The PDK used here is ASAP7 with modified .lib files: the timing, capacitance and power values were changed, while the .lef, .gds and wire RC files are unchanged. All results below are for the modified .lib, and differ from what the original PDK gives.

<file path="src/rtl/cla_pipe_adder.sv">
// rtl/cla_pipe_adder.sv - pipelined carry-lookahead adder/subtractor with valid/ready handshake
// Slice k adds bits [k*SW +: SW] in pipeline stage k; higher operand bits ride along until needed.
module cla_pipe_adder #(
  parameter int WIDTH  = 8,
  parameter int GROUP  = 4,
  parameter int STAGES = 2
) (
  input  logic             clk,
  input  logic             rst,
  input  logic             in_valid,
  output logic             in_ready,
  input  logic [WIDTH-1:0] a,
  input  logic [WIDTH-1:0] b,
  input  logic             cin,
  input  logic             sub,
  output logic             out_valid,
  input  logic             out_ready,
  output logic [WIDTH-1:0] sum,
  output logic             cout,
  output logic             ovf,
  output logic             zero
);

  localparam int SW = WIDTH / STAGES;
  localparam int NG = SW / GROUP;

  if ((STAGES < 1) || (WIDTH % (STAGES * GROUP) != 0)) begin : g_bad_params
    $error("cla_pipe_adder: WIDTH must be a multiple of STAGES*GROUP");
  end

  logic en;

  // Returns carry into every bit of the slice plus carry out (bit SW), in sum-of-products form.
  function automatic logic [SW:0] slice_carries(input logic [SW-1:0] x,
                                                input logic [SW-1:0] y,
                                                input logic ci);
    logic [SW-1:0] g, p;
    logic [NG-1:0] gg, pg;
    logic [NG:0]   cg;
    logic [SW:0]   c;
    logic          t, u;
    g = x & y;
    p = x ^ y;
    for (int j = 0; j < NG; j++) begin
      gg[j] = 1'b0;
      pg[j] = 1'b1;
      for (int i = 0; i < GROUP; i++) begin
        t = g[j*GROUP+i];
        for (int m = i + 1; m < GROUP; m++) t = t & p[j*GROUP+m];
        gg[j] = gg[j] | t;
        pg[j] = pg[j] & p[j*GROUP+i];
      end
    end
    for (int j = 0; j <= NG; j++) begin
      cg[j] = ci;
      for (int m = 0; m < j; m++) cg[j] = cg[j] & pg[m];
      for (int i = 0; i < j; i++) begin
        t = gg[i];
        for (int m = i + 1; m < j; m++) t = t & pg[m];
        cg[j] = cg[j] | t;
      end
    end
    c = '0;
    for (int j = 0; j < NG; j++) begin
      for (int k = 0; k < GROUP; k++) begin
        t = cg[j];
        for (int m = 0; m < k; m++) t = t & p[j*GROUP+m];
        for (int i = 0; i < k; i++) begin
          u = g[j*GROUP+i];
          for (int m = i + 1; m < k; m++) u = u & p[j*GROUP+m];
          t = t | u;
        end
        c[j*GROUP+k] = t;
      end
    end
    c[SW] = cg[NG];
    return c;
  endfunction

  for (genvar k = 0; k < STAGES; k++) begin : g_st
    localparam int REM = WIDTH - k * SW;
    localparam int SB  = (k + 1) * SW;

    logic [REM-1:0] a_in, b_in;
    logic           ci, v_in;
    logic [SW:0]    cc;
    logic [SW-1:0]  ss;
    logic [SB-1:0]  s_all, s_r;
    logic           v_r, c_r;

    if (k == 0) begin : g_first
      assign a_in  = a;
      assign b_in  = sub ? ~b : b;
      assign ci    = sub | cin;
      assign v_in  = in_valid;
      assign s_all = ss;
    end else begin : g_next
      assign a_in  = g_st[k-1].g_ops.a_r;
      assign b_in  = g_st[k-1].g_ops.b_r;
      assign ci    = g_st[k-1].c_r;
      assign v_in  = g_st[k-1].v_r;
      assign s_all = {ss, g_st[k-1].s_r};
    end

    assign cc = slice_carries(a_in[SW-1:0], b_in[SW-1:0], ci);
    assign ss = a_in[SW-1:0] ^ b_in[SW-1:0] ^ cc[SW-1:0];

    always_ff @(posedge clk or posedge rst) begin
      if (rst) begin
        v_r <= 1'b0;
        c_r <= 1'b0;
        s_r <= '0;
      end else if (en) begin
        v_r <= v_in;
        c_r <= cc[SW];
        s_r <= s_all;
      end
    end

    if (k < STAGES - 1) begin : g_ops
      logic [REM-SW-1:0] a_r, b_r;
      always_ff @(posedge clk or posedge rst) begin
        if (rst) begin
          a_r <= '0;
          b_r <= '0;
        end else if (en) begin
          a_r <= a_in[REM-1:SW];
          b_r <= b_in[REM-1:SW];
        end
      end
    end else begin : g_flags
      logic ovf_r, zero_r;
      always_ff @(posedge clk or posedge rst) begin
        if (rst) begin
          ovf_r  <= 1'b0;
          zero_r <= 1'b0;
        end else if (en) begin
          ovf_r  <= cc[SW] ^ cc[SW-1];
          zero_r <= (s_all == '0);
        end
      end
    end
  end

  // Whole pipe advances in lockstep; a stalled output freezes every stage.
  assign en        = !out_valid || out_ready;
  assign in_ready  = en;
  assign out_valid = g_st[STAGES-1].v_r;
  assign sum       = g_st[STAGES-1].s_r;
  assign cout      = g_st[STAGES-1].c_r;
  assign ovf       = g_st[STAGES-1].g_flags.ovf_r;
  assign zero      = g_st[STAGES-1].g_flags.zero_r;

endmodule

</file>
<file path="config.mk">
export PLATFORM = asap7
export DESIGN_NAME = cla_pipe_adder
export DESIGN_NICKNAME = d
export VERILOG_FILES = /design/src/rtl/cla_pipe_adder.sv
export SDC_FILE = /design/constraint.sdc
export NUM_CORES = 1
export LEC_CHECK = 0
export BUFFER_PORTS_ARGS = -buffer_cell BUFx4_ASAP7_75t_R
export CAP_MARGIN = 20
export CORE_ASPECT_RATIO = 0.5
export CORE_UTILIZATION = 56
export CORNER = WC
export CTS_BUF_LIST = BUFx8_ASAP7_75t_R
export DETAILED_ROUTE_END_ITERATION = 8
export PLACE_DENSITY = 0.82
export SLEW_MARGIN = 20
export SYNTH_ARGS = -nofsm -noshare
export SYNTH_HDL_FRONTEND = slang
export SYNTH_SLANG_ARGS = --single-unit
export WC_NLDM_LIB_FILES = /design/modified/asap7sc7p5t_AO_RVT_SS_nldm_211120.lib /design/modified/asap7sc7p5t_INVBUF_RVT_SS_nldm_220122.lib /design/modified/asap7sc7p5t_OA_RVT_SS_nldm_211120.lib /design/modified/asap7sc7p5t_SIMPLE_RVT_SS_nldm_211120.lib /design/modified/asap7sc7p5t_SEQ_RVT_SS_nldm_220123.lib
</file>
<file path="constraint.sdc">
# times in ps, capacitances in fF
create_clock -name clk -period 455 [get_ports clk]
set_input_delay 68.25 -clock clk [delete_from_list [all_inputs] [get_ports clk]]
set_output_delay 68.25 -clock clk [all_outputs]
set_load 5 [all_outputs]
</file>
<file path="asap7_excerpts/config.mk">
# Some lines of asap7/config.mk
# A value set with ?= is a default, which the design's own settings replace.
export DONT_USE_CELLS          = *x1p*_ASAP7* *xp*_ASAP7*
export DONT_USE_CELLS          += SDF* ICG*
export PLACE_DENSITY ?= 0.60
export MIN_ROUTING_LAYER       ?= M2
export MIN_CLK_ROUTING_LAYER   ?= M4
export MAX_ROUTING_LAYER       ?= M7
</file>
<file path="asap7_excerpts/tech.lef">
# Some lines of asap7/lef/asap7_tech_1x_201209.lef
LAYER M1
  TYPE ROUTING ;
  DIRECTION VERTICAL ;
  PITCH 0.036 ;
  WIDTH 0.018 ;
END M1
LAYER M2
  TYPE ROUTING ;
  DIRECTION HORIZONTAL ;
  WIDTH 0.018 ;
  PITCH 0.045 0.036 ;
END M2
LAYER M3
  TYPE ROUTING ;
  DIRECTION VERTICAL ;
  PITCH 0.036 ;
  WIDTH 0.018 ;
END M3
LAYER M4
  TYPE ROUTING ;
  DIRECTION HORIZONTAL ;
  PITCH 0.048 ;
  WIDTH 0.024 ;
END M4
LAYER M5
  TYPE ROUTING ;
  DIRECTION VERTICAL ;
  PITCH 0.048 ;
  WIDTH 0.024 ;
END M5
LAYER M6
  TYPE ROUTING ;
  DIRECTION HORIZONTAL ;
  PITCH 0.064 ;
  WIDTH 0.032 ;
END M6
LAYER M7
  TYPE ROUTING ;
  DIRECTION VERTICAL ;
  PITCH 0.064 ;
  WIDTH 0.032 ;
  TYPE ROUTING ;
  DIRECTION VERTICAL ;
END M7
# Some lines of asap7/lef/asap7sc7p5t_28_R_1x_220121a.lef
SITE asap7sc7p5t
  CLASS CORE ;
  SIZE 0.054 BY 0.270 ;
END asap7sc7p5t
</file>
<file path="asap7_excerpts/setRC.tcl">
# Some lines of asap7/setRC.tcl
# kohm/um and fF/um, for estimates until the routed wires are extracted.
set_layer_rc -layer M2 -resistance 4.62311E-02 -capacitance 1.84542E-01
set_layer_rc -layer M3 -resistance 3.63251E-02 -capacitance 1.53955E-01
set_layer_rc -layer M4 -resistance 2.03083E-02 -capacitance 1.89434E-01
set_layer_rc -layer M5 -resistance 1.93005E-02 -capacitance 1.71593E-01
set_layer_rc -layer M6 -resistance 1.18619E-02 -capacitance 1.76146E-01
set_layer_rc -layer M7 -resistance 1.25311E-02 -capacitance 1.47030E-01
set_wire_rc -signal -resistance 3.23151E-02 -capacitance 1.73323E-01
set_wire_rc -clock -resistance 5.13971E-02 -capacitance 1.44549E-01
</file>
<file path="asap7_excerpts/modified/cells.lib">
/* modified .lib: these are not the original PDK's values */
/* Excerpt of the modified library that the flow read. It holds, for a selection of cell families,
   the type with the most total area after synthesis of the first run. It also covers part of the
   worst setup path after layout of the first run. Some of that path's arcs have their delay table,
   with only the index points near the path's slews and loads. Where several tables fit an arc's
   edges, the slowest sets its delay; tables that set no delay on this path are left out. Further
   tables are examples, with their first few index points only. All files have the units and
   conditions of the first. Everything else is left out. */
/* /design/modified/asap7sc7p5t_AO_RVT_SS_nldm_211120.lib (modified) */
library (asap7sc7p5t_AO_RVT_SS_nldm_211120) {
  delay_model : table_lookup;
  capacitive_load_unit (1,ff);
  leakage_power_unit : "1pW";
  time_unit : "1ps";
  voltage_unit : "1V";
  nom_voltage : 0.63;
  lu_table_template (delay_template_7x7_x1) {
    variable_1 : input_net_transition;
    variable_2 : total_output_net_capacitance;
  }
  power_lut_template (power_template_7x7_x1) {
    variable_1 : input_transition_time;
    variable_2 : total_output_net_capacitance;
  }
  cell (AO21x1_ASAP7_75t_R) {
    area : 0.08748;
    leakage_power () {
      value : 1515.79;
    }
    pin (Y) {
      direction : output;
      function : "(A1 * A2) + (B)";
      internal_power () {
        related_pin : "B";
        when : "(!A1 * !A2)";
        rise_power (power_template_7x7_x1) {
          index_1 ("5, 10");
          index_2 ("0.72, 1.44, 2.88");
          values ( \
            "0.0553202, 0.0571349, 0.0585218", \
            "0.0537177, 0.0556027, 0.0571206" \
          );
        }
      }
    }
    pin (A1) {
      direction : input;
      capacitance : 0.488781;
    }
    pin (A2) {
      direction : input;
      capacitance : 0.501839;
    }
    pin (B) {
      direction : input;
      capacitance : 0.502684;
    }
  }
  cell (AO22x2_ASAP7_75t_R) {
    area : 0.1458;
    pin (Y) {
      direction : output;
      function : "(A1 * A2) + (B1 * B2)";
      timing () {
        related_pin : "B2";
        timing_sense : positive_unate;
        timing_type : combinational;
        when : "(!A1 * A2 * B1)";
        cell_rise (delay_template_7x7_x1) {
          index_1 ("20, 40, 80");
          index_2 ("1.44, 2.88");
          values ( \
            "19.5226, 22.7758", \
            "23.0515, 26.3057", \
            "28.6085, 31.9686" \
          );
        }
      }
    }
    pin (A1) {
      direction : input;
      capacitance : 0.447292;
    }
    pin (A2) {
      direction : input;
      capacitance : 0.490949;
    }
    pin (B1) {
      direction : input;
      capacitance : 0.479101;
    }
    pin (B2) {
      direction : input;
      capacitance : 0.516335;
    }
  }
}
/* /design/modified/asap7sc7p5t_INVBUF_RVT_SS_nldm_220122.lib (modified) */
library (asap7sc7p5t_INVBUF_RVT_SS_nldm_211120) {
  lu_table_template (delay_template_7x7_x1) {
    variable_1 : input_net_transition;
    variable_2 : total_output_net_capacitance;
  }
  cell (BUFx6f_ASAP7_75t_R) {
    area : 0.1458;
    leakage_power () {
      value : 7355.02;
    }
    pin (Y) {
      direction : output;
      function : "A";
      timing () {
        related_pin : "A";
        timing_sense : positive_unate;
        timing_type : combinational;
        cell_rise (delay_template_7x7_x1) {
          index_1 ("5, 10, 20");
          index_2 ("2.88, 5.76");
          values ( \
            "11.9094, 14.1064", \
            "13.0125, 15.2469", \
            "15.1324, 17.311" \
          );
        }
      }
    }
    pin (A) {
      direction : input;
      capacitance : 1.06328;
    }
  }
  cell (INVx1_ASAP7_75t_R) {
    area : 0.04374;
    leakage_power () {
      value : 806.16;
    }
    pin (Y) {
      direction : output;
      function : "!A";
      timing () {
        related_pin : "A";
        timing_sense : negative_unate;
        timing_type : combinational;
        cell_rise (delay_template_7x7_x1) {
          index_1 ("5, 10, 20");
          index_2 ("0.72, 1.44, 2.88");
          values ( \
            "6.2597, 9.21268, 15.0436", \
            "7.37447, 10.3478, 16.1854", \
            "9.5823, 12.6181, 18.4688" \
          );
        }
      }
    }
    pin (A) {
      direction : input;
      capacitance : 0.555615;
    }
  }
}
/* /design/modified/asap7sc7p5t_OA_RVT_SS_nldm_211120.lib (modified) */
library (asap7sc7p5t_OA_RVT_SS_nldm_211120) {
  lu_table_template (delay_template_7x7_x1) {
    variable_1 : input_net_transition;
    variable_2 : total_output_net_capacitance;
  }
  cell (OA21x2_ASAP7_75t_R) {
    area : 0.10206;
    leakage_power () {
      value : 2795.16;
    }
    pin (Y) {
      direction : output;
      function : "(A1 * B) + (A2 * B)";
      timing () {
        related_pin : "A1";
        timing_sense : positive_unate;
        timing_type : combinational;
        cell_rise (delay_template_7x7_x1) {
          index_1 ("5, 10");
          index_2 ("1.44, 2.88, 5.76");
          values ( \
            "18.1184, 21.5997, 27.676", \
            "19.037, 22.5232, 28.6014" \
          );
        }
      }
    }
    pin (A1) {
      direction : input;
      capacitance : 0.579696;
    }
    pin (A2) {
      direction : input;
      capacitance : 0.613504;
    }
    pin (B) {
      direction : input;
      capacitance : 0.600717;
    }
  }
}
/* /design/modified/asap7sc7p5t_SIMPLE_RVT_SS_nldm_211120.lib (modified) */
library (asap7sc7p5t_SIMPLE_RVT_SS_nldm_211120) {
  lu_table_template (delay_template_7x7_x1) {
    variable_1 : input_net_transition;
    variable_2 : total_output_net_capacitance;
  }
  power_lut_template (power_template_7x7_x1) {
    variable_1 : input_transition_time;
    variable_2 : total_output_net_capacitance;
  }
  cell (AND2x2_ASAP7_75t_R) {
    area : 0.08748;
    leakage_power () {
      value : 3387.69;
    }
    pin (Y) {
      direction : output;
      function : "(A * B)";
    }
    pin (A) {
      direction : input;
      capacitance : 0.407221;
    }
    pin (B) {
      direction : input;
      capacitance : 0.446253;
    }
  }
  cell (AND4x1_ASAP7_75t_R) {
    area : 0.10206;
    pin (Y) {
      direction : output;
      function : "(A * B * C * D)";
      timing () {
        related_pin : "D";
        timing_sense : positive_unate;
        timing_type : combinational;
        cell_rise (delay_template_7x7_x1) {
          index_1 ("40, 80, 160");
          index_2 ("0.72, 1.44");
          values ( \
            "39.8327, 45.02", \
            "44.1511, 49.5158", \
            "50.9092, 56.3806" \
          );
        }
      }
    }
    pin (A) {
      direction : input;
      capacitance : 0.503286;
    }
    pin (B) {
      direction : input;
      capacitance : 0.464956;
    }
    pin (C) {
      direction : input;
      capacitance : 0.461651;
    }
    pin (D) {
      direction : input;
      capacitance : 0.479098;
    }
  }
  cell (FAx1_ASAP7_75t_R) {
    area : 0.20412;
    leakage_power () {
      value : 2902.81;
    }
    pin (CON) {
      direction : output;
      function : "(!A * !B) + (!A * !CI) + (!B * !CI)";
      internal_power () {
        related_pin : "CI";
        when : "(!A * B)";
        rise_power (power_template_7x7_x1) {
          index_1 ("5, 10");
          index_2 ("0.72, 1.44");
          values ( \
            "0.164031, 0.164615", \
            "0.163031, 0.16404" \
          );
        }
      }
    }
    pin (SN) {
      direction : output;
      function : "(A * B * !CI) + (A * !B * CI) + (!A * B * CI) + (!A * !B * !CI)";
    }
    pin (A) {
      direction : input;
      capacitance : 1.95045;
    }
    pin (B) {
      direction : input;
      capacitance : 2.13413;
    }
    pin (CI) {
      direction : input;
      capacitance : 1.61948;
    }
  }
  cell (MAJx2_ASAP7_75t_R) {
    area : 0.13122;
    pin (Y) {
      direction : output;
      function : "(A * B) + (A * C) + (B * C)";
      timing () {
        related_pin : "C";
        timing_sense : positive_unate;
        timing_type : combinational;
        when : "(!A * B)";
        cell_fall (delay_template_7x7_x1) {
          index_1 ("10, 20");
          index_2 ("1.44, 2.88");
          values ( \
            "29.3928, 33.1573", \
            "31.4496, 35.2041" \
          );
        }
      }
    }
    pin (A) {
      direction : input;
      capacitance : 0.644821;
    }
    pin (B) {
      direction : input;
      capacitance : 1.21363;
    }
    pin (C) {
      direction : input;
      capacitance : 1.02384;
    }
  }
  cell (NAND2x1_ASAP7_75t_R) {
    area : 0.08748;
    leakage_power () {
      value : 1509.45;
    }
    pin (Y) {
      direction : output;
      function : "(!A) + (!B)";
      timing () {
        related_pin : "A";
        timing_sense : negative_unate;
        timing_type : combinational;
        cell_rise (delay_template_7x7_x1) {
          index_1 ("5, 10, 20");
          index_2 ("0.72, 1.44");
          values ( \
            "13.8885, 18.2924", \
            "15.414, 19.8557", \
            "18.6964, 23.1111" \
          );
        }
      }
    }
    pin (A) {
      direction : input;
      capacitance : 0.878654;
    }
    pin (B) {
      direction : input;
      capacitance : 0.878222;
    }
  }
  cell (NOR2x1_ASAP7_75t_R) {
    area : 0.08748;
    leakage_power () {
      value : 1027.92;
    }
    pin (Y) {
      direction : output;
      function : "(!A * !B)";
      timing () {
        related_pin : "A";
        timing_sense : negative_unate;
        timing_type : combinational;
        cell_rise (delay_template_7x7_x1) {
          index_1 ("5, 10");
          index_2 ("0.72, 1.44");
          values ( \
            "9.76129, 13.0164", \
            "10.9038, 14.183" \
          );
        }
      }
    }
    pin (A) {
      direction : input;
      capacitance : 0.855587;
    }
    pin (B) {
      direction : input;
      capacitance : 0.869645;
    }
  }
  cell (TIEHIx1_ASAP7_75t_R) {
    area : 0.04374;
    leakage_power () {
      value : 1.08338;
    }
    pin (H) {
      direction : output;
      function : "1";
    }
  }
  cell (XOR2x2_ASAP7_75t_R) {
    area : 0.16038;
    leakage_power () {
      value : 2797.8;
    }
    pin (Y) {
      direction : output;
      function : "(A * !B) + (!A * B)";
      timing () {
        related_pin : "A";
        timing_sense : positive_unate;
        timing_type : combinational;
        when : "!B";
        cell_rise (delay_template_7x7_x1) {
          index_1 ("5, 10, 20");
          index_2 ("1.44, 2.88, 5.76");
          values ( \
            "29.4809, 34.93, 44.3187", \
            "30.7808, 36.2183, 45.6004", \
            "33.0202, 38.4574, 47.8244" \
          );
        }
      }
    }
    pin (A) {
      direction : input;
      capacitance : 0.813365;
    }
    pin (B) {
      direction : input;
      capacitance : 0.86511;
    }
  }
}
/* /design/modified/asap7sc7p5t_SEQ_RVT_SS_nldm_220123.lib (modified) */
library (asap7sc7p5t_SEQ_RVT_SS_nldm_220123) {
  lu_table_template (delay_template_7x7) {
    variable_1 : input_net_transition;
    variable_2 : total_output_net_capacitance;
  }
  power_lut_template (passive_power_template_7x1) {
    variable_1 : input_transition_time;
  }
  cell (DFFASRHQNx1_ASAP7_75t_R) {
    area : 0.37908;
    leakage_power () {
      value : 3724.08;
    }
    pin (QN) {
      direction : output;
      function : "IQN";
      timing () {
        related_pin : "CLK";
        timing_sense : non_unate;
        timing_type : rising_edge;
        cell_fall (delay_template_7x7) {
          index_1 ("10, 20");
          index_2 ("0.72, 1.44, 2.88");
          values ( \
            "49.3064, 54.931, 63.45", \
            "51.5274, 57.1378, 65.6598" \
          );
        }
      }
    }
    pin (CLK) {
      direction : input;
      capacitance : 0.533798;
      internal_power () {
        when : "(!D * !RESETN * !SETN * !QN)";
        rise_power (passive_power_template_7x1) {
          index_1 ("5, 10, 20");
          values ( \
            "0.125238, 0.124311, 0.122842" \
          );
        }
      }
    }
    pin (D) {
      direction : input;
      capacitance : 0.649208;
    }
    pin (RESETN) {
      direction : input;
      capacitance : 0.865951;
    }
    pin (SETN) {
      direction : input;
      capacitance : 1.26248;
    }
    ff (IQN,IQNN) {
      clear : "!SETN";
      clocked_on : "CLK";
      next_state : "!D";
      preset : "!RESETN";
    }
  }
}
</file>
# results with the modified .lib
### Word level (Yosys, flattened, before mapping)

Cells that the tools add are included.

| storage, ports and cells | value |
|---|---|
| flip-flop bits (word level) | 26 |
| latch bits | 0 |
| bits in writable memories | 0 |
| ROM bits | 0 |
| bits of input ports | 22 |
| logic and storage cells | 69 |
| memories | 0 |

| cells by class | value |
|---|---|
| add/subtract/negate cells | 0 |
| $mul | 0 |
| div/mod/pow operators | 0 |
| magnitude comparators | 0 |
| eq/ne operators | 0 |
| shift-type cells | 0 |
| mux-type cells | 1 |
| bitwise operators | 55 |
| reduce and logical (&&, ||, !) cells | 3 |

Operator list:

| cell | count |
|---|---|
| bitwise AND 1 bit | 26 |
| bitwise OR 1 bit | 21 |
| XOR 4 bit | 4 |
| bitwise AND 4 bit | 2 |
| logical NOT 8 bit | 1 |
| two-way mux 8 bit | 1 |
| NOT 8 bit | 1 |
| logical NOT 1 bit | 1 |
| logical OR 1 bit | 1 |
| XOR 1 bit | 1 |

### Logic depth before layout (Yosys ltp)

Gate-level depths: netlist of the first run.

| logic depth | value |
|---|---|
| depth after elaboration | 10 |
| mapped depth | 8 |

### Worst setup path before layout of the first run

Ideal clock, no wire load.

| timing | value |
|---|---|
| kind | register -> register |
| from | reg g_st[0].g_ops.b_r[0] |
| to | reg g_st[1].g_flags.zero_r, in the netlist zero |
| setup time | 19.5 ps |
| data arrival time | 320.9 ps |
| required time | 435.5 ps |
| path slack | 114.6 ps |
| stages on the path, launching flop included | 8 |
| cell sequence | DFFASRHQNx1 MAJx2 MAJx2 FAx1 FAx1 AND4x1 AND5x1 AO22x2 |

| on the way | value |
|---|---|
| longest elaborated chain between the ends | 9 |
| elaborated cells between the ends (all ways) | 15 |
| those cells by class | 14 x bitwise; 1 x reduce/logical |

Ends and longest elaborated chain:

| item | line | RTL |
|---|---|---|
| from (decl) | 121 | `logic [REM-SW-1:0] a_r, b_r;` |
| from (signal assigned) | 128 | `b_r <= b_in[REM-1:SW];` |
| XOR 4 bit | 43, 106 |  |
| bitwise AND 1 bit (3 in a row) | 67 | `for (int m = 0; m < k; m++) t = t & p[j*GROUP+m];` |
| bitwise OR 1 bit (3 in a row) | 71 | `t = t \| u;` |
| XOR 4 bit (*) | 106 | `assign ss = a_in[SW-1:0] ^ b_in[SW-1:0] ^ cc[SW-1:0];` |
| logical NOT 8 bit (*) | 139 | `zero_r <= (s_all == '0);` |
| to (signal assigned) | 139 |  |
| to (decl) | 132 | `logic ovf_r, zero_r;` |

Every way passes the cells marked *; elsewhere a longest branch is shown, timed or not.
A chain may end at the register's enable or synchronous reset.

### Worst setup path in the final report of the first run

Ends and elaborated chain as after synthesis.

### Use of the excerpt's cells after synthesis of the first run

Instances and area:

| library cell | count | total area (um^2) |
|---|---|---|
| DFFASRHQNx1 | 26 | 9.856 |
| AO21x1 | 16 | 1.400 |
| FAx1 | 6 | 1.225 |
| INVx1 | 25 | 1.094 |
| OA21x2 | 9 | 0.919 |
| NAND2x1 | 10 | 0.875 |
| NOR2x1 | 10 | 0.875 |
| XOR2x2 | 5 | 0.802 |
| AND2x2 | 8 | 0.700 |
| MAJx2 | 5 | 0.656 |
| BUFx6f | 2 | 0.292 |
| AO22x2 | 1 | 0.146 |
| AND4x1 | 1 | 0.102 |
| TIEHIx1 | 1 | 0.044 |
| other types (7) | 14 | 1.910 |
| total | 139 | 20.893 |

### Slew, load and delay along the final worst setup path of the first run

With extracted wires. A load is pins plus wire; the timer also models wire resistance, so a delay can differ from the table's value at that load.

| start of the path | value |
|---|---|
| kind | register -> register |
| clock arrival at the launching flip-flop | 37.2 ps |

Arcs:

| library cell | pins | edges | input wire delay (ps) | slew at the input (ps) | fanout | output load (fF) | arc delay (ps) | output arrival (ps) |
|---|---|---|---|---|---|---|---|---|
| DFFASRHQNx1 | CLK to QN | rise to fall | 0.0 | 16.3 | 2 | 2.02 | 59.7 | 96.9 |
| MAJx2 | B to Y | fall to fall | 0.1 | 31.1 | 1 | 1.10 | 34.1 | 131.2 |
| MAJx2 | C to Y | fall to fall | 0.1 | 11.8 | 1 | 1.65 | 30.3 | 161.5 |
| FAx1 | CI to CON | fall to rise | 0.1 | 13.9 | 2 | 2.81 | 39.6 | 201.2 |
| FAx1 | CI to SN | rise to rise | 0.3 | 76.0 | 2 | 1.70 | 68.6 | 270.1 |
| AND4x1 | D to Y | rise to rise | 0.2 | 68.6 | 1 | 0.50 | 41.3 | 311.6 |
| AND5x1 | E to Y | rise to rise | 0.0 | 16.7 | 1 | 0.61 | 48.3 | 360.0 |
| AO22x2 | B2 to Y | rise to rise | 0.0 | 20.1 | 1 | 1.04 | 18.6 | 378.6 |

| at the end point | value |
|---|---|
| data arrival time | 378.8 ps |
| required time | 474.0 ps |
| path slack | 95.2 ps |

# results with the modified .lib
==> results of run 1 <==
[per-stage QoR]
step                instances  setup WS (ps)  utilization [%]  total power [mW]
detailed placement        223           99.0             74.2             0.137
finish                    229           95.2             76.7             0.171
global placement          223            110             74.2             0.135
CTS                       227           96.1             75.9             0.171
global route              229           83.1             76.7             0.178
floorplan                 164            115                -             0.114
[metal layers]
| metal | part of all wire (%) | up-vias |
|---|---|---|
| M1 | - | 497 |
| M2 | 37 | 694 |
| M3 | 46 | 88 |
| M4 | 12 | 18 |
| M5 | 4.3 | 0 |
| M6 | 0 | 0 |
| M7 | 0 | - |
[cells in the mapped netlist, types with 4 or more instances]
cell	instances	area share [%]
NAND2x1	10	4.2
XNOR2x2	4	3.1
XNOR2x1	4	3.3
XOR2x2	5	3.8
INVx1	25	5.2
FAx1	6	5.9
NOR2x1	10	4.2
OA21x2	9	4.4
MAJx2	5	3.1
AO21x1	16	6.7
AND2x2	8	3.3
DFFASRHQNx1	26	47
[cells by family after synthesis]
group	count (synthesis)	share of synthesized area, %
other	1	0.209
AOI/OAI and AO/OA	26	11.8
and+or+nand+nor	31	13.5
xor gates and xnor gates	13	10.3
buffers and inverters	31	8.09
adders and majority gates	11	9.00
DFF	26	47.2
[area by class of cell]
type                    count  share of cell area [%]
inverters                  26                    4.37
tie cells                  26                    4.26
clock inverters             1                   0.219
repair buffers             36                    14.1
well taps                  30                    3.28
flip-flops and latches     26                    36.9
clock buffers               3                    1.97
multi-input cells          81                    34.9
[where the power goes]
part	internal, mW	switching (mW)	leakage (nW)
Sequential	0.0398	0.00804	58.9
Clock	0.0164	0.0181	13.7
Combinational	0.0390	0.0492	193
[state kept, by name, summed over array words and instances, names as in the netlist]
name,count
g_st.g_ops.a_r,4
g_st.s_r,4
cout,1
out_valid,1
g_st.g_ops.b_r,4
g_st.v_r,1
g_st.c_r,1
sum,8
ovf,1
zero,1
[worst paths after layout]
kind / endpoint
max: zero
min: out_valid
max reg2reg: zero
min reg2reg: out_valid
max in group asynchronous: g_st[0].s_r[0]
min in group asynchronous: sum[1]
[critical path, delay by kind of cell, from the launching register on]
family | cells | cell delay [ps]
AOI/OAI and AO/OA | 1 | 19
and+or+nand+nor | 2 | 90
DFF | 1 | 60
adders and majority gates | 4 | 173
==> results.ini, run 1 <==
[drt]
wl_m3_um = 150
wl_m4_um = 41
viasPerCell = 5.66
num_vias = 1297
route.detailed.drc = 0
wl_m2_um = 122
drt-wirelength-per-cell_um = 1.44
final_antenna_net_count = 0
drt_first_pass_iters = 2
drt-initial-drc-count = 35
wirelength_um = 329

[worst_setup_path]
cp.required_ps = 474
cp-startpoint = g_st[0].g_ops.b_r[0]
cp-start-kind = flop
worstPathMaxFanout = 2
cp-end-kind = flop
r2r.worst_path.cells = 7
cp.arrival_ps = 379
crit_path_max_incr_delay_ps = 69
path_cells = MAJx2 > MAJx2 > FAx1 > FAx1 > AND4x1 > AND5x1 > AO22x2
cp_slowest_cell = FAx1
worst-setup-path-type = flop to flop
r2r-start = g_st[0].g_ops.b_r[0]
r2r_setup_slack_ps = 95

[clock_network]
post-cts-setup-buffers = 0
clockRootBuffer = BUFx8
holdBufCountCts = 0
clkLatencyLatePin_ps = 37
tritoncts = built
ctsResizeCount = 0
clkSinkCount = 26
clock_path_buffers = 2
cts_max_level = 1
cts_buffers = 3
path_clk_slew_ps = 16

[global_route]
gr-usage-m3_pct = 11.1
gr-usage-m4_pct = 3.05
grt_pass1_wl_um = 552
grt_overflow_total = 0
grt_max_degree = 45
grt_pass1_vias = 1228
grt_util_m2_pct = 15.0
top_usage_layer = M2
grt_use_total_pct = 6.43

[min_path]
min-delay-path-class = flop to flop
min_path_cells = 1
hp-start = g_st[0].v_r

[sta]
hold_viol_final = 0
slew_headroom_pct = 65.0
whs_ps = 52.4
final.setup.tns_ps = 0
finalCritPeriodShare_pct = 79.1
period_needed_ps = 360
tightest_slew_ps = 112
fmax_mhz = 2780
fin_skew_ps = 1.64
setup_viol = 0
rsz0062_at_grt = no
report.final.slew_viol_count = 0

[run]
maxCapViolations = 0

[floorplan]
die_x_um = 10.6
core_um2 = 34.8
fp.dieArea_um2 = 67.2
io_pins = 35
fp.dieH_um = 6.32
std_cell_rows = 15
start_util_pct = 60.1

[logic_synthesis]
synthCells = 139
synthArstFlopShare_pct = 100
ys.flop_type = DFFASRHQNx1
yosysSeqAreaShare_pct = 47.2
avgSynthCellArea_um2 = 0.150
ys_types = 21
yosysWarningCount = 1
syn_area_um2 = 20.9
ys_seq_elements = 26

[placed_design]
gp_congestion = 0.513
io_buffers = 34
place_area_um2 = 25.8
place_hpwl_um = 266

[power_and_ir_drop]
p_per_area_mw_per_mm2 = 6400
max-vdd-ir-drop_uv = 2130
p_leak_nw = 266

[cells_and_area]
nNetsFinal = 228
most-common-layout-cells = BUFx4, DFFASRHQNx1, TIEHIx1
drive_gt1_share_pct = 37.2
multi_input_area_um2 = 9.30
final_area_um2 = 26.7
diodes = 0
final_common_cell = BUFx4
final.fill_count = 186
area_delta_synth_final_pct = 27.7
ff_latch_area_um2 = 9.86

[outcome]
status = finished clean

(Power assumes the default switching activity.)
==> inputs of run 2 (changes only) <==
==> constraint.sdc (replaced) <==
# times in ps, capacitances in fF
create_clock -name clk -period 357 [get_ports clk]
set_input_delay 53.55 -clock clk [delete_from_list [all_inputs] [get_ports clk]]
set_output_delay 53.55 -clock clk [all_outputs]
set_load 5 [all_outputs]
# results with the modified .lib
==> run 2 against run 1 <==
Against the previous run:
- via count is 0.85% higher
- final cell count is 0.87% higher
- flip-flop and latch count stayed put
- non-clock buffer count is 3 higher
- largest cell class unchanged
- highest routed layer unchanged
- setup slack worse by 79 ps
- first-iteration DRC count is 120% higher
- clock power is 25% higher
- wire length is 2.4% higher
- cell area is 0.33% higher
- global-route usage hardly changed
==> results.ini, run 2 (synthesis results as in run 1) <==
[clock_network]
cts_buffers = 3
clkSinkCount = 26
path_clk_slew_ps = 17
clkLatencyLatePin_ps = 38
ctsResizeCount = 0
holdBufCountCts = 0
tritoncts = built
cts_max_level = 1
clockRootBuffer = BUFx8
clock_path_buffers = 2

[floorplan]
start_util_pct = 60.1
fp.dieArea_um2 = 67.2
io_pins = 35
fp.dieH_um = 6.32
std_cell_rows = 15
core_um2 = 34.8
die_x_um = 10.6

[sta]
finalCritPeriodShare_pct = 95.3
fin_skew_ps = 2.33
setup_viol = 0
hold_viol_final = 0
fmax_mhz = 2940
period_needed_ps = 340
slew_headroom_pct = 61.6
rsz0062_at_grt = no
tightest_slew_ps = 123
final.setup.tns_ps = 0
report.final.slew_viol_count = 0

[drt]
wl_m4_um = 41
wirelength_um = 337
wl_m2_um = 124
num_vias = 1308
wl_m3_um = 154
final_antenna_net_count = 0
drt-initial-drc-count = 77
drt_first_pass_iters = 2
route.detailed.drc = 0
drt-wirelength-per-cell_um = 1.46
viasPerCell = 5.66

[cells_and_area]
final_common_cell = BUFx4
drive_gt1_share_pct = 37.8
nNetsFinal = 231
multi_input_area_um2 = 9.30
diodes = 0
final_area_um2 = 26.8
ff_latch_area_um2 = 9.86
final.fill_count = 188
area_delta_synth_final_pct = 28.1
most-common-layout-cells = BUFx4, DFFASRHQNx1, TIEHIx1
largest_reg_flops = 8

[run]
maxCapViolations = 0

[placed_design]
place_area_um2 = 26.0
gp_congestion = 0.516
io_buffers = 34
place_hpwl_um = 265

[global_route]
grt_overflow_total = 0
grt_pass1_vias = 1292
grt_max_degree = 45
grt_use_total_pct = 6.47
grt_pass1_wl_um = 564

[power_and_ir_drop]
max-vdd-ir-drop_uv = 2910
p_per_area_mw_per_mm2 = 8300
p_leak_nw = 268

[worst_setup_path]
r2r.worst_path.cells = 8
r2r-start = g_st[0].g_ops.b_r[0]
cp-end-kind = flop
cp.arrival_ps = 360
cp.required_ps = 376
worstPathMaxFanout = 2
worst-setup-path-type = flop to flop
cp-start-kind = flop
r2r_end = zero
r2r_setup_slack_ps = 17

[min_path]
min_path_cells = 2
min-delay-path-class = input port to flop
worstHoldEndpoint = g_st[0].v_r
hp-start = in_valid

[outcome]
status = finished clean

[run 2: cell count changes in the layout (fill, tap and decap cells not counted)]
cell and change:
INVx2 -1, BUFx3 +5, BUFx6f -2
[run 2: worst max path at each step]
stage	start	to	slack (ps)
CTS	g_st[0].g_ops.b_r[0]	zero	10
detailed placement	g_st[0].g_ops.b_r[0]	zero	12
finish	g_st[0].g_ops.b_r[0]	zero	17
floorplan	g_st[0].g_ops.b_r[0]	zero	17
global route	g_st[0].g_ops.b_r[0]	zero	8
global placement	g_st[0].g_ops.b_r[0]	zero	19
[run 2: per-layer routing]
layer / track usage [%] / vias up / part of all wire [%]
M1: - / 501 / -
M3: 11.9 / 82 / 46
M4: 2.99 / 18 / 12
M7: 0 / - / 0
M6: 0 / 0 / 0
M5: 2.53 / 0 / 4.7
M2: 14.7 / 707 / 37
[run 2: what timing repair did]
action | 4_1_cts | 5_1_grt
endpoints found under the hold margin | 0 | 0
setup endpoints to repair | 0 | 1
setup buffers | 0 | 3
[run 2: where the power goes]
group | leakage, nW | switching [mW] | total, mW | internal [mW]
Clock | 12.9 | 0.0226 | 0.0430 | 0.0204
Combinational | 196 | 0.0637 | 0.118 | 0.0540
Sequential | 58.9 | 0.0104 | 0.0612 | 0.0507
[run 2: cell type report]
| type | count | share of cell area, % |
|---|---|---|
| clock buffer | 3 | 1.96 |
| inverter | 26 | 4.36 |
| tie | 26 | 4.25 |
| sequential | 26 | 36.8 |
| tap | 30 | 3.27 |
| timing repair buffer | 39 | 14.6 |
| multi-input combinational | 81 | 34.7 |
[run 2: critical path, stage by stage, from the launching register on]
cell	delay (ps)
DFFASRHQNx1	60
MAJx2	34
MAJx2	31
FAx1	23
BUFx3	22
FAx1	46
AND4x1	40
AND5x1	48
AO22x2	18
[run 2: metrics by stage]
stage                     utilization, %  std cells  hold slack [ps]  power, mW  worst slack [ps]
after floorplan                        -        164             51.2      0.145              16.6
after global placement              74.7        225             53.1      0.174              19.1
after detailed placement            74.7        225             53.6      0.176              11.9
after CTS                           76.2        228             38.9      0.219              9.65
after global routing                77.0        231             37.6      0.230              7.54
final                               77.0        231             38.0      0.222              16.7
==> inputs of run 3 (changes only) <==
--- a/config.mk
+++ b/config.mk
@@ -8,11 +8,10 @@
 export BUFFER_PORTS_ARGS = -buffer_cell BUFx4_ASAP7_75t_R
 export CAP_MARGIN = 20
 export CORE_ASPECT_RATIO = 0.5
-export CORE_UTILIZATION = 56
+export CORE_UTILIZATION = 25
 export CORNER = WC
 export CTS_BUF_LIST = BUFx8_ASAP7_75t_R
 export DETAILED_ROUTE_END_ITERATION = 8
-export PLACE_DENSITY = 0.82
 export SLEW_MARGIN = 20
 export SYNTH_ARGS = -nofsm -noshare
 export SYNTH_HDL_FRONTEND = slang
# results with the modified .lib
==> run 3 against run 2 <==
Against the previous run:
- die area increased by 88%
- power shrank 1.0%
- via count is 1.8% higher
- clock power hardly changed
- sequential share of layout area down 0.63 points
- combinational power about the same
==> results.ini, run 3 (synthesis results as in run 1) <==
[outcome]
status = finished clean

[floorplan]
io_pins = 35
start_util_pct = 26.2
fp.dieArea_um2 = 126
die_x_um = 14.9
std_cell_rows = 23
core_um2 = 79.8
fp.dieH_um = 8.46

[sta]
fmax_mhz = 2920
report.final.slew_viol_count = 0
rsz0062_at_grt = no
final.setup.tns_ps = 0
layout_setup_ws_ps = 14.5
fin_skew_ps = 2.65
hold_viol_final = 0
slew_headroom_pct = 64.6
tightest_slew_ps = 113
finalCritPeriodShare_pct = 95.9
setup_viol = 0
period_needed_ps = 343

[global_route]
grt_pass1_wl_um = 589
grt_max_degree = 45
grt_use_total_pct = 3.66
grt_pass1_vias = 1267
grt_overflow_total = 0

[cells_and_area]
drive_gt1_share_pct = 37.8
final_common_cell = BUFx4
final.fill_count = 362
largest_reg_flops = 8
stdcell_count = 247
area_delta_synth_final_pct = 30.4
most-common-layout-cells = BUFx4, DFFASRHQNx1, TIEHIx1
diodes = 0
multi_input_area_um2 = 9.30
ff_latch_area_um2 = 9.86
nNetsFinal = 231

[placed_design]
gp_congestion = 0.515
place_ws_ps = 4.29
place_hpwl_um = 280
io_buffers = 34
dp_cells = 243

[drt]
drt_first_pass_iters = 3
final_antenna_net_count = 0
route.detailed.drc = 0
drt-initial-drc-count = 29
wirelength_um = 367
viasPerCell = 5.39
drt-wirelength-per-cell_um = 1.49
num_vias = 1332

[clock_network]
holdBufCountCts = 0
cts_buffers = 3
clockRootBuffer = BUFx8
clkSinkCount = 26
clock_path_buffers = 2
cts_max_level = 1
ctsResizeCount = 0
path_clk_slew_ps = 17
clkLatencyLatePin_ps = 38
tritoncts = built

[power_and_ir_drop]
seq_power_share_pct = 27.4
power_uw = 220
p_per_area_mw_per_mm2 = 8070
p_clk_share_pct = 19.6
switching_share_pct = 43.6
switchingPower_uw = 95.9
max-vdd-ir-drop_uv = 1970
p_leak_nw = 267
comb_power_share_pct = 53.0
internal-power_uw = 124

[worst_setup_path]
cp.arrival_ps = 362
cp-end-kind = flop
worst-setup-path-type = flop to flop
cp-start-kind = flop
worstPathMaxFanout = 2
cp.required_ps = 376

[min_path]
min-delay-path-class = input port to flop

[run]
maxCapViolations = 0

[run 3: cell counts in the layout (fill, tap and decap cells not counted)]
Identical to the previous run, type by type.
[run 3: layout make-up]
class | count | area share, %
Inverter | 26 | 4.28
Tie cell | 26 | 4.18
Tap cell | 46 | 4.93
Multi-Input combinational cell | 81 | 34.2
Sequential cell | 26 | 36.2
Timing Repair Buffer | 39 | 14.3
Clock buffer | 3 | 1.93
[run 3: worst paths after layout]
check	slack, ps	endpoint	start	cells past startpoint
max	14	zero	g_st[0].g_ops.b_r[0]	9
min	38	g_st[0].v_r	in_valid	2
max reg2reg	14	zero	g_st[0].g_ops.b_r[0]	9
min reg2reg	53	out_valid	g_st[0].v_r	1
max in group asynchronous	281	g_st[0].g_ops.a_r[2]	rst	3
min in group asynchronous	56	sum[5]	rst	3
[run 3: through the flow]
stage / cell area, µm² / hold slack (ps) / util (%)
2_1_floorplan: 22.0 / 51.2 / -
3_3_place_gp: 26.6 / 52.4 / 33.4
3_5_place_dp: 26.6 / 54.1 / 33.4
4_1_cts: 27.1 / 38.4 / 34.0
5_1_grt: 27.2 / 37.9 / 34.1
6_report: 27.2 / 38.2 / 34.1
[run 3: layer usage]
layer | share of wire [%] | routed length (µm) | track usage, %
M2 | 41 | 150 | 8.24
M3 | 45 | 164 | 6.67
M4 | 5.7 | 21 | 0.962
M5 | 8.4 | 31 | 2.21
M6 | 0 | 0 | 0
M7 | 0 | 0 | 0
[run 3: worst max-delay path, cell delays in order, from the launching register on]
cell and delay (ps):
DFFASRHQNx1 59, MAJx2 34, MAJx2 31, FAx1 21
BUFx3 21, FAx1 39, BUFx3 19, AND4x1 33
AND5x1 48, AO22x2 18
[run 3: timing repair]
item	CTS	global route
hold endpoints to repair	0	0
setup endpoints to repair	0	1
setup buffers	0	1
[run 3: power groups by stage]
stage | Combinational (mW) | Sequential (mW) | Clock, mW
floorplan | 0.0851 | 0.0600 | 0
global route | 0.122 | 0.0611 | 0.0455
CTS | 0.117 | 0.0604 | 0.0435
global placement | 0.116 | 0.0609 | 0
detailed placement | 0.117 | 0.0609 | 0
finish | 0.117 | 0.0601 | 0.0431
